===== src/rtl/gb_mem_pkg.sv =====
// Shared constants and DMA state type for the Game Boy style memory subsystem.
package gb_mem_pkg;

   localparam int unsigned     ADDR_W_DEF       = 16;
   localparam int unsigned     DMA_LEN_DEF      = 160;
   localparam logic [15:0]     DMA_REG_ADDR_DEF = 16'hFF46;
   localparam logic [15:0]     DST_BASE_DEF     = 16'hFE00;

   typedef enum logic [1:0] {
      IDLE  = 2'd0,
      START = 2'd1,
      READ  = 2'd2,
      WRITE = 2'd3
   } dma_state_t;

endpackage


===== src/rtl/oam_dma_engine.sv =====
// OAM DMA engine: start register, FSM, byte index and data latch.
// Optional restart on register write while busy is enabled by DMA_RESTART_EN.
module oam_dma_engine
   import gb_mem_pkg::*;
#(
   parameter int unsigned       ADDR_W       = ADDR_W_DEF,
   parameter int unsigned       DMA_LEN      = DMA_LEN_DEF,
   parameter logic [ADDR_W-1:0] DMA_REG_ADDR = ADDR_W'(DMA_REG_ADDR_DEF),
   parameter logic [ADDR_W-1:0] DST_BASE     = ADDR_W'(DST_BASE_DEF)
) (
   input  logic              clk,
   input  logic              reset_n,
   input  logic [ADDR_W-1:0] cpu_addr,
   input  logic [7:0]        cpu_data_write,
   input  logic              cpu_do_write,
   input  logic [7:0]        mem_data_read,
   output logic              reg_sel_c,
   output logic [7:0]        dma_reg,
   output logic [ADDR_W-1:0] eng_addr_c,
   output logic [7:0]        eng_data,
   output logic              eng_we_c,
   output logic              dma_active
);

   localparam logic [7:0] LAST_IDX = 8'(DMA_LEN - 1);

   dma_state_t state_q, state_d;
   logic [7:0] idx_q, idx_d;
   logic [7:0] latch_q, latch_d;
   logic [7:0] dma_reg_d;
   logic       reg_wr;

   assign reg_sel_c = (cpu_addr == DMA_REG_ADDR);
   assign reg_wr    = reg_sel_c & cpu_do_write;
   assign eng_data  = latch_q;

   always_ff @(posedge clk or negedge reset_n) begin
      if (!reset_n) begin
         state_q    <= IDLE;
         idx_q      <= 8'h00;
         latch_q    <= 8'h00;
         dma_reg    <= 8'h00;
         dma_active <= 1'b0;
      end else begin
         state_q    <= state_d;
         idx_q      <= idx_d;
         latch_q    <= latch_d;
         dma_reg    <= dma_reg_d;
         dma_active <= (state_d != IDLE);
      end
   end

   // Next state, counters and engine side of the memory port
   always_comb begin
      state_d    = state_q;
      idx_d      = idx_q;
      latch_d    = latch_q;
      dma_reg_d  = dma_reg;
      eng_addr_c = DST_BASE + ADDR_W'(idx_q);
      eng_we_c   = 1'b0;

      case (state_q)
         IDLE: begin
            if (reg_wr) begin
               dma_reg_d = cpu_data_write;
               state_d   = START;
            end
         end
         START: begin
            state_d = READ;
         end
         READ: begin
            eng_addr_c = ADDR_W'({dma_reg, 8'h00}) + ADDR_W'(idx_q);
            latch_d    = mem_data_read;
            state_d    = WRITE;
         end
         WRITE: begin
            eng_we_c = 1'b1;
            if (idx_q == LAST_IDX) begin
               idx_d   = 8'h00;
               state_d = IDLE;
            end else begin
               idx_d   = idx_q + 8'd1;
               state_d = READ;
            end
         end
         default: state_d = IDLE;
      endcase

`ifdef DMA_RESTART_EN
      // A register write while busy (final WRITE included) restarts from the new page
      if (reg_wr && (state_q != IDLE)) begin
         dma_reg_d = cpu_data_write;
         idx_d     = 8'h00;
         state_d   = START;
      end
`endif
   end

endmodule


===== src/rtl/oam_dma_arbiter.sv =====
// Memory port arbiter between the CPU and the OAM DMA engine (see oam_dma_engine).
// Build option: DMA_RESTART_EN allows a busy engine to be restarted by a register write.
module oam_dma_arbiter
   import gb_mem_pkg::*;
#(
   parameter int unsigned       ADDR_W       = ADDR_W_DEF,
   parameter int unsigned       DMA_LEN      = DMA_LEN_DEF,
   parameter logic [ADDR_W-1:0] DMA_REG_ADDR = ADDR_W'(DMA_REG_ADDR_DEF),
   parameter logic [ADDR_W-1:0] DST_BASE     = ADDR_W'(DST_BASE_DEF)
) (
   input  logic              clk,
   input  logic              reset_n,
   input  logic [ADDR_W-1:0] cpu_addr,
   input  logic [7:0]        cpu_data_write,
   input  logic              cpu_do_write,
   output logic [7:0]        cpu_data_read,
   output logic [ADDR_W-1:0] mem_addr,
   output logic [7:0]        mem_data_write,
   output logic              mem_do_write,
   input  logic [7:0]        mem_data_read,
   output logic              dma_active
);

   logic              reg_sel_c;
   logic [7:0]        dma_reg;
   logic [ADDR_W-1:0] eng_addr_c;
   logic [7:0]        eng_data;
   logic              eng_we_c;

   oam_dma_engine #(
      .ADDR_W       (ADDR_W),
      .DMA_LEN      (DMA_LEN),
      .DMA_REG_ADDR (DMA_REG_ADDR),
      .DST_BASE     (DST_BASE)
   ) u_engine (
      .clk            (clk),
      .reset_n        (reset_n),
      .cpu_addr       (cpu_addr),
      .cpu_data_write (cpu_data_write),
      .cpu_do_write   (cpu_do_write),
      .mem_data_read  (mem_data_read),
      .reg_sel_c      (reg_sel_c),
      .dma_reg        (dma_reg),
      .eng_addr_c     (eng_addr_c),
      .eng_data       (eng_data),
      .eng_we_c       (eng_we_c),
      .dma_active     (dma_active)
   );

   // Memory port ownership; register writes never reach memory
   always_comb begin
      mem_addr       = cpu_addr;
      mem_data_write = cpu_data_write;
      mem_do_write   = cpu_do_write & ~reg_sel_c;
      if (dma_active) begin
         mem_addr       = eng_addr_c;
         mem_data_write = eng_data;
         mem_do_write   = eng_we_c;
      end
   end

   // CPU read data: register always visible, memory hidden while DMA runs
   always_comb begin
      cpu_data_read = mem_data_read;
      if (reg_sel_c) begin
         cpu_data_read = dma_reg;
      end else if (dma_active) begin
         cpu_data_read = 8'hFF;
      end
   end

endmodule

===== config.mk =====
export PLATFORM = ihp-sg13g2
export DESIGN_NAME = oam_dma_arbiter
export DESIGN_NICKNAME = d
export VERILOG_FILES = /design/src/rtl/gb_mem_pkg.sv /design/src/rtl/oam_dma_engine.sv /design/src/rtl/oam_dma_arbiter.sv
export SDC_FILE = /design/constraint.sdc
export NUM_CORES = 1
export LEC_CHECK = 0
export BUFFER_PORTS_ARGS = -buffer_cell sg13g2_buf_2
export CORE_UTILIZATION = 28
export DETAILED_ROUTE_END_ITERATION = 12
export SYNTH_ARGS = -nofsm -noshare
export SYNTH_HDL_FRONTEND = slang
export SYNTH_SLANG_ARGS = --single-unit

===== constraint.sdc =====
create_clock -name clk -period 2.6 [get_ports clk]
set_input_delay 0.13 -clock clk [delete_from_list [all_inputs] [get_ports clk]]
set_output_delay 0.13 -clock clk [all_outputs]
set_load 0.1 [all_outputs]

==> results.md, run 1 <==
- The count of hold-fix buffers inserted at cts is 0.
- The die boundary height is around 140 um.
- The clock passes through at most 2 buffers.
- The combinational cell fraction of total power is about 8.3%.
- The part of the cycle the worst path needs is between 50% and 60%.
- The CTS tree is done.
- For this design the total switching power over the nets is 0.1275 mW.
- The clock slew seen by the registers of the worst setup and hold paths is 0.05 ns.
- In the final timing run, aggregate negative setup slack is 0 ns.
- Final hold analysis gives a worst-case slack of 0.1294 ns.
- The number of clock sinks is 27.
- After technology mapping, the gate count stands at 149.
- The number of filler cells placed in the layout is 652.
- The total length of routed wires is 6569 um.
- The area of the mapped netlist is about 0.0028 mm^2.
- Once the floorplan was initialized, standard cells occupied 28.79% of the core.
- The number of nets produced by synthesis is 184.
- For this run, the number of Yosys warnings is 1.
- The die covers 0.01835 mm^2.
- The number of gates given a new drive strength after cts is 0.
- The highest attainable clock frequency is approximately 650 MHz.
- Dividing total power by cell area gives a power density of 219.2 mW/mm^2.
- The die is 135.4 um wide.
- The class of the most critical setup path is flop to primary output.
- Counting instances, the worst hold path has a depth of 2.
- The number of different library cells used by synthesis comes to 23.
- The leakage power is 407.8 nW.
- The number of top-level pins is 69.
- The data arrival time at the worst-slack endpoint is 1.42 ns.
- The initial antenna violation count is 0.
- Entering global routing, the biggest net connects 9 pins.
- The total global routing overflow is 0.
- The count of final hold-check violations is 0.
- The normalized max-slew margin is around nine tenths.
- The detailed router placed approximately 1,300 vias in this run.
- The quantity of I/O buffers inserted on ports is 68.
- The number of pins exceeding their max-slew limit in the final report came to 0.
- Synthesis inferred 27 register bits.
- In this run the worst hold path is classified as primary input to flop.
- The number of max-fanout violations in the final report was 0.
- Across the routed clock network, the largest skew measured is 0.005215 ns.
- The wire length per cell after detailed routing is 28.81 um.
- The level count of the clock H-tree is 2.
- The run finished with clean final reports.
- Sequential cells burn 71.4% of the power.
- The tool flagged a number of max-cap violations equal to 0.
- The first-iteration detailed-routing DRC count is 68.
- At the later pin of the worst-skew pair, clock insertion delay measures roughly 0.20 ns.
- Clock tree synthesis selected as its root buffer the cell buf_4.
- The final critical path time including I/O delays and setup is 1.548 ns.
- The wire length of the first global-routing pass is 9799 um.
- The worst setup path is captured at a primary output.
- The average cell area after synthesis is 18.96 um^2.
- Counting the buffers created by CTS gives 5.
- The highest ir drop seen on vdd is about 1.3 mV.
- The final setup violation count is 0.
- The share of power burned in the clock network is 20.3%.
- The congestion estimate from routability-driven global placement came to 0.4934.
- The residual DRC count is 0.
- The number of detailed-routing iterations run before antenna repair is 4.
- The row count is 26.
- The number of diodes is 0.
- The required time of the critical path is 2.47 ns.
- The number of nets with antenna violations after routing is 0.
- Setup repair after global routing left no endpoint under its margin.
- The global-route usage over all layers is roughly 4.9%.
- Compared with the post-synthesis result, the final layout area differs by 25.37%.
- The worst setup path is launched from a flop.
- The length in cells of the worst reg-to-reg path is 5.
- The fraction of layout instances using a drive strength above 1 is 32.46%.
- After detailed routing, the number of vias per cell comes to 5.803.
- The post-CTS setup buffer count is 0.
- The pin slew with the least headroom to its limit is 0.2481 ns.
- The fraction of the yosys area taken by sequential cells is 46.82%.
- Net switching is 16.42% of the power.
- Along the worst path, the maximum fanout reaches 8.
- The total core area is 0.009812 mm^2.
- Detailed placement ended at an HPWL of 5448 um.
- The number of nets in the layout is about 260.
- The internal power of the cells totals 0.6484 mW.
- The tapcell count is 0.
- The via count of the first global-routing pass is 1,438.
-- metal layers --
metal   vias up  global-route usage, %  wire, um
Metal5        -                      0         0
Metal4        0                      0        52
Metal3       14                  7.358      2745
Metal2      610                  12.98      3771
Metal1      699                      -         -
-- cell type report --
| class | count | area (um^2) | share of cell area [%] |
|---|---|---|---|
| sequential | 27 | 1323 | 37.35 |
| multi-input combinational | 105 | 1379 | 38.93 |
| timing repair buffer | 82 | 718.5 | 20.29 |
| clock buffer | 5 | 72.58 | 2.049 |
| clock inverter | 1 | 5.443 | 0.1537 |
| inverter | 8 | 43.55 | 1.230 |
-- worst max-delay path, cell delays in order, from the launching register on --
cell      delay, ns
dfrbpq_1       0.25
nand2b_1       0.17
buf_1          0.23
buf_1          0.21
o21ai_1        0.09
o21ai_1        0.05
buf_2          0.23
-- stage by stage --
stage                     instances  utilization, %  setup slack, ns  instance area (um^2)  power, mW
after CTS                       228           36.09            1.027                  3542     0.7824
after floorplan                 149               -           0.8203                  2825     0.5918
after detailed placement        222           35.30            1.071                  3464     0.6261
after global placement          222           35.30            1.129                  3464     0.6253
after global routing            228           36.09           0.9085                  3542     0.8011
final                           228           36.09            1.052                  3542     0.7763
-- path summary, 6_finish.rpt --
path	start	end	slack (ns)
worst max-delay path	u_engine.state_q[0]$_DFF_PN0_	mem_addr[12]	1.05
worst min-delay path	mem_data_read[0]	u_engine.eng_data[0]$_DFFE_PN0P_	0.13
worst max register to register	u_engine.state_q[0]$_DFF_PN0_	u_engine.dma_reg[0]$_DFFE_PN0P_	1.36
worst min register to register	u_engine.idx_q[1]$_DFFE_PN0P_	u_engine.idx_q[1]$_DFFE_PN0P_	0.30
max in group asynchronous	reset_n	u_engine.dma_reg[5]$_DFFE_PN0P_	1.89
min in group asynchronous	reset_n	u_engine.idx_q[6]$_DFFE_PN0P_	0.16
-- power groups by stage --
stage	registers, mW	clock network, mW	logic [mW]
6_report	0.554	0.158	0.0641
5_1_grt	0.554	0.179	0.0686
4_1_cts	0.554	0.163	0.0648
3_5_place_dp	0.562	0	0.0645
3_3_place_gp	0.562	0	0.0638
2_1_floorplan	0.561	0	0.0304
-- cells in the mapped netlist --
cell type   n  share of area [%]
mux2_1     40                 26
a21oi_1     1               0.32
a21o_1      2               0.90
and4_1      2                1.0
and3_1      1               0.45
buf_1       7                1.8
nor2b_1     2               0.64
or2_1       8                2.6
o21ai_1    18                5.8
inv_1       8                1.5
nand2b_1    4                1.3
nand2_1     9                2.3
xnor2_1     5                2.6
nand3_1     2               0.64
nor3_1      1               0.32
or3_1       1               0.45
nor4_2      1               0.77
xor2_1      1               0.51
buf_4       2                1.0
nand4_1     4                1.5
dfrbpq_1   27                 47
nor2_1      2               0.51
or4_1       1               0.51
-- layout by cell type (no fill, tap or decap) --
cell      netlist  layout
buf_2           0      68
a21oi_1         1       1
nor2b_1         2       2
nor4_2          1       1
a21o_1          2       2
nor3_1          1       1
or3_1           1       1
and4_1          2       2
nand2_1         9       9
or2_1           8       8
or4_1           1       1
xnor2_1         5       5
nor2_1          2       2
xor2_1          1       1
buf_4           2       5
dfrbpq_1       27      27
inv_1           8       9
nand3_1         2       2
and3_1          1       1
o21ai_1        18      18
nand4_1         4       4
buf_1           7      14
mux2_1         40      40
nand2b_1        4       4
-- logic make-up after synthesis --
logic type | after synthesis | synth area share (%)
multiplexers | 40 | 25.69
flip-flops | 27 | 46.82
AND/OR/NAND/NOR | 38 | 13.04
XOR/XNOR | 6 | 3.083
buffers and inverters | 17 | 4.367
AO/OA/AOI/OAI | 21 | 7.001
(Power assumes the default switching activity.)
==> run 2, diff against run 1 <==
- clock period: 2.6 -> 1.42 ns (I/O delays scaled with it)
==> results.md, run 2 (same netlist as run 1, synthesis figures left out) <==
- The cell area after placement was 0.003763 mm^2 (was 0.003464 mm^2).
- The leakage power is 398.0 nW (was 407.8 nW).
- The normalized max-slew margin is 90.95% (was 90.11%).
- The type of element launching the critical path is a flop (unchanged).
- The starting density of the core was 28.79% (unchanged).
- The final estimated routing congestion in global placement came to 0.5076 (was 0.4934).
- The length in cells of the worst reg-to-reg path is 5 (unchanged).
- Commonest non-fill, non-tap cells in the layout: buf_2, mux2_1, dfrbpq_1 (unchanged).
- The count of final hold-check violations is 0 (unchanged).
- The reg-to-reg critical path startpoint is u_engine.state_q[1]$_DFF_PN0_ (was u_engine.state_q[0]$_DFF_PN0_).
- The most common cell after layout, fill and taps aside is buf_2 (unchanged).
- The clock slew seen by the registers of the worst setup and hold paths is 0.05 ns (about the same).
- The class of the most critical setup path is flop to primary output (unchanged).
- Outcome: completed (unchanged).
- The worst min-delay path endpoint was u_engine.dma_reg[5]$_DFFE_PN0P_ (was u_engine.eng_data[0]$_DFFE_PN0P_).
- Unrepaired setup endpoints after global routing: no (unchanged).
- By instance count, the cell type seen most on the critical path is o21ai_1.
- The die boundary height is 135.4 um (unchanged).
- The wire length per cell after detailed routing is 28.08 um (was 28.81 um).
- The number of clock sinks was 27 (unchanged).
- The worst min-delay path category is primary input to flop (unchanged).
- The detailed placement HPWL came to 5529 um (was 5448 um).
- The fraction of layout instances using a drive strength above 1 is 33.33% (was 32.46%).
- The number of top-level pins was 69 (unchanged).
- The register-to-register setup slack came to 0.29 ns (was 1.36 ns).
- The clock latency on the worst-skew pair came to 0.19 ns (was 0.20 ns).
- The number of max-fanout violations in the final report is 0 (unchanged).
- The highest ir drop seen on vdd is 3.260 mV (was 1.314 mV).
- The internal power is 1.204 mW (was 0.6484 mW).
- The number of diodes is 0 (unchanged).
- The placed instance count was 226 (was 222).
- The row count is 26 (unchanged).
- The residual DRC count is 0 (unchanged).
- The pin count of the biggest net entering global routing is 9 (unchanged).
- Cells along the critical path: nand2b_2 > buf_1 > o21ai_1 > o21ai_1 > buf_2 (was nand2b_1 > buf_1 > buf_1 > o21ai_1 > o21ai_1 > buf_2).
- The combinational cell fraction of total power was 8.2% (was 8.3%).
- The sum of negative setup slack came to 0 ns (unchanged).
- The stage delay of the slowest cell on the critical path is 0.23 ns (was 0.25 ns).
- The final setup skew is 0.001310 ns (was 0.005215 ns).
- The level count of the clock H-tree is 2 (unchanged).
- The post-CTS setup buffer count is 0 (unchanged).
- The highest-delay cell along the critical path is dfrbpq_1 (unchanged).
- The cell area power density is 373.3 mW/mm^2 (was 219.2 mW/mm^2).
- The layout overhead on the synthesized area is 36.67% (was 25.37%).
- The number of nets in the layout came to 268 (was 264).
- The total net switching power came to 0.2363 mW (was 0.1275 mW).
- In the finished design, the share of the clock period the worst path needs comes to around nine tenths.
- The type of destination of the critical path was a primary output (unchanged).
- The width of the die is 135.4 um (unchanged).
- The clock tree root driver cell is buf_4 (unchanged).
- The initial antenna violation count was 0 (unchanged).
- The total core area is 0.009812 mm^2 (unchanged).
- The worst hold path cell count is 2 (unchanged).
- The minimum hold slack is 0.06931 ns (was 0.1294 ns).
- The pin slew with the least headroom to its limit was 0.2269 ns (was 0.2481 ns).
- The final setup violation count is 0 (unchanged).
- The share of power burned in the clock network is 21.3% (was 20.3%).
- The global-route usage over all layers was 4.931% (was 4.920%).
- The sum of Metal4 wire segment lengths after detailed routing is 61 um (was 52 um).
- The number of detailed-routing iterations run before antenna repair was 4 (unchanged).
- The via count of the first global-routing pass is 1,425 (was 1,438).
- The total length of routed wires came to 6570 um (was 6569 um).
- After layout, the minimum clock period comes to 1.292 ns.
- The routed via count was 1,344 (was 1,323).
- The switching share of power is 16.40% (was 16.42%).
- The maximum fanout count along the critical path is 8 (unchanged).
- The CTS tree is done (unchanged).
- The wire length of the first global-routing pass is 9763 um (was 9799 um).
- The first-iteration detailed-routing DRC count is 54 (was 68).
- The number of filler cells placed in the layout was 616 (was 652).
- The quantity of I/O buffers inserted on ports is 68 (unchanged).
- The number of buffers inserted during clock tree synthesis is 5 (unchanged).
- The filler-free cell count of the finished design is 234 (was 228).
- The sequential fraction of design power is 70.5% (was 71.4%).
- The die area is 0.01835 mm^2 (unchanged).
- The startpoint of the worst hold path is cpu_data_write[5] (was mem_data_read[0]).
- The total global routing overflow is 0 (unchanged).
- The number of pins exceeding their max-slew limit in the final report was 0 (unchanged).
- The number of max-cap violations came to 0 (unchanged).
- The maximum number of buffers from clock root to sink is 2 (unchanged).
- The via density per instance is 5.744 (was 5.803).
- Derived from the worst setup path, the maximum achievable clock frequency is 774.0 MHz.
- The number of nets with antenna violations after routing is 0 (unchanged).
- The wire length the detailed router placed on Metal2 came to 3766 um (was 3771 um).
- The destination of the worst register-to-register timing path is u_engine.dma_reg[4]$_DFFE_PN0P_ (was u_engine.dma_reg[0]$_DFFE_PN0P_).
- The sum of Metal3 wire segment lengths after detailed routing came to 2742 um (was 2745 um).
- The final instance area is 0.003861 mm^2 (was 0.003542 mm^2).
- The data arrival time at the worst-slack endpoint is 1.22 ns (was 1.42 ns).
- The tapcell count is 0 (unchanged).
- The required time of the critical path was 1.35 ns (was 2.47 ns).
run 2: cell count changes in the layout (fill, tap and decap cells not counted), sizes merged:
cell,previous run,this run
buf,87,93
run 2: power by group through the flow:
| stage | Clock, mW | Combinational [mW] | Sequential [mW] |
|---|---|---|---|
| finish | 0.307 | 0.118 | 1.02 |
| detailed placement | 0 | 0.119 | 1.03 |
| global placement | 0 | 0.118 | 1.03 |
| CTS | 0.316 | 0.119 | 1.02 |
| floorplan | 0 | 0.0557 | 1.03 |
| global route | 0.341 | 0.126 | 1.01 |
run 2: stage by stage:
step	utilization, %	power, mW	setup slack (ns)
after floorplan	-	1.084	0.009268
after global routing	39.35	1.482	0.02410
after detailed placement	38.35	1.148	0.1734
after CTS	39.29	1.451	0.05235
after global placement	38.35	1.147	0.2025
final	39.35	1.441	0.1281
run 2: worst max-delay path by stage:
stage | from | end | slack, ns | cells past startpoint
floorplan | u_engine.dma_active$_DFF_PN0_ | mem_addr[8] | 0.009 | 4
global placement | cpu_addr[4] | cpu_data_read[5] | 0.20 | 7
detailed placement | cpu_addr[4] | cpu_data_read[5] | 0.17 | 7
CTS | u_engine.state_q[1]$_DFF_PN0_ | mem_addr[11] | 0.05 | 5
global route | u_engine.state_q[0]$_DFF_PN0_ | mem_addr[11] | 0.02 | 5
finish | u_engine.state_q[0]$_DFF_PN0_ | mem_addr[11] | 0.13 | 5
run 2: final cells by class:
cell class	count	area, um^2	share of cell area (%)
clock buffer	7	87.09	2.256
clock inverter	1	5.443	0.1410
inverter	8	43.55	1.128
multi-input combinational	105	1384	35.86
sequential	27	1325	34.30
timing repair buffer	86	1016	26.32
run 2: critical path: cells and delay by family (launching register included):
kind	cells	cell delay, ns
buf+inv	2	0.39
flops	1	0.23
compound gates	2	0.22
simple gates	1	0.18
run 2: what timing repair did:
| action | CTS | global route |
|---|---|---|
| resized for setup | 0 | 1 |
| endpoints found under the setup margin | 0 | 4 |
| hold buffers | 0 | 0 |
run 2: per-layer routing:
layer,up-vias,GRT usage [%],part of all wire [%]
Metal3,15,7.536,42
Metal2,614,12.80,57
Metal5,-,0,0
Metal4,0,0,0.93
Metal1,715,-,-
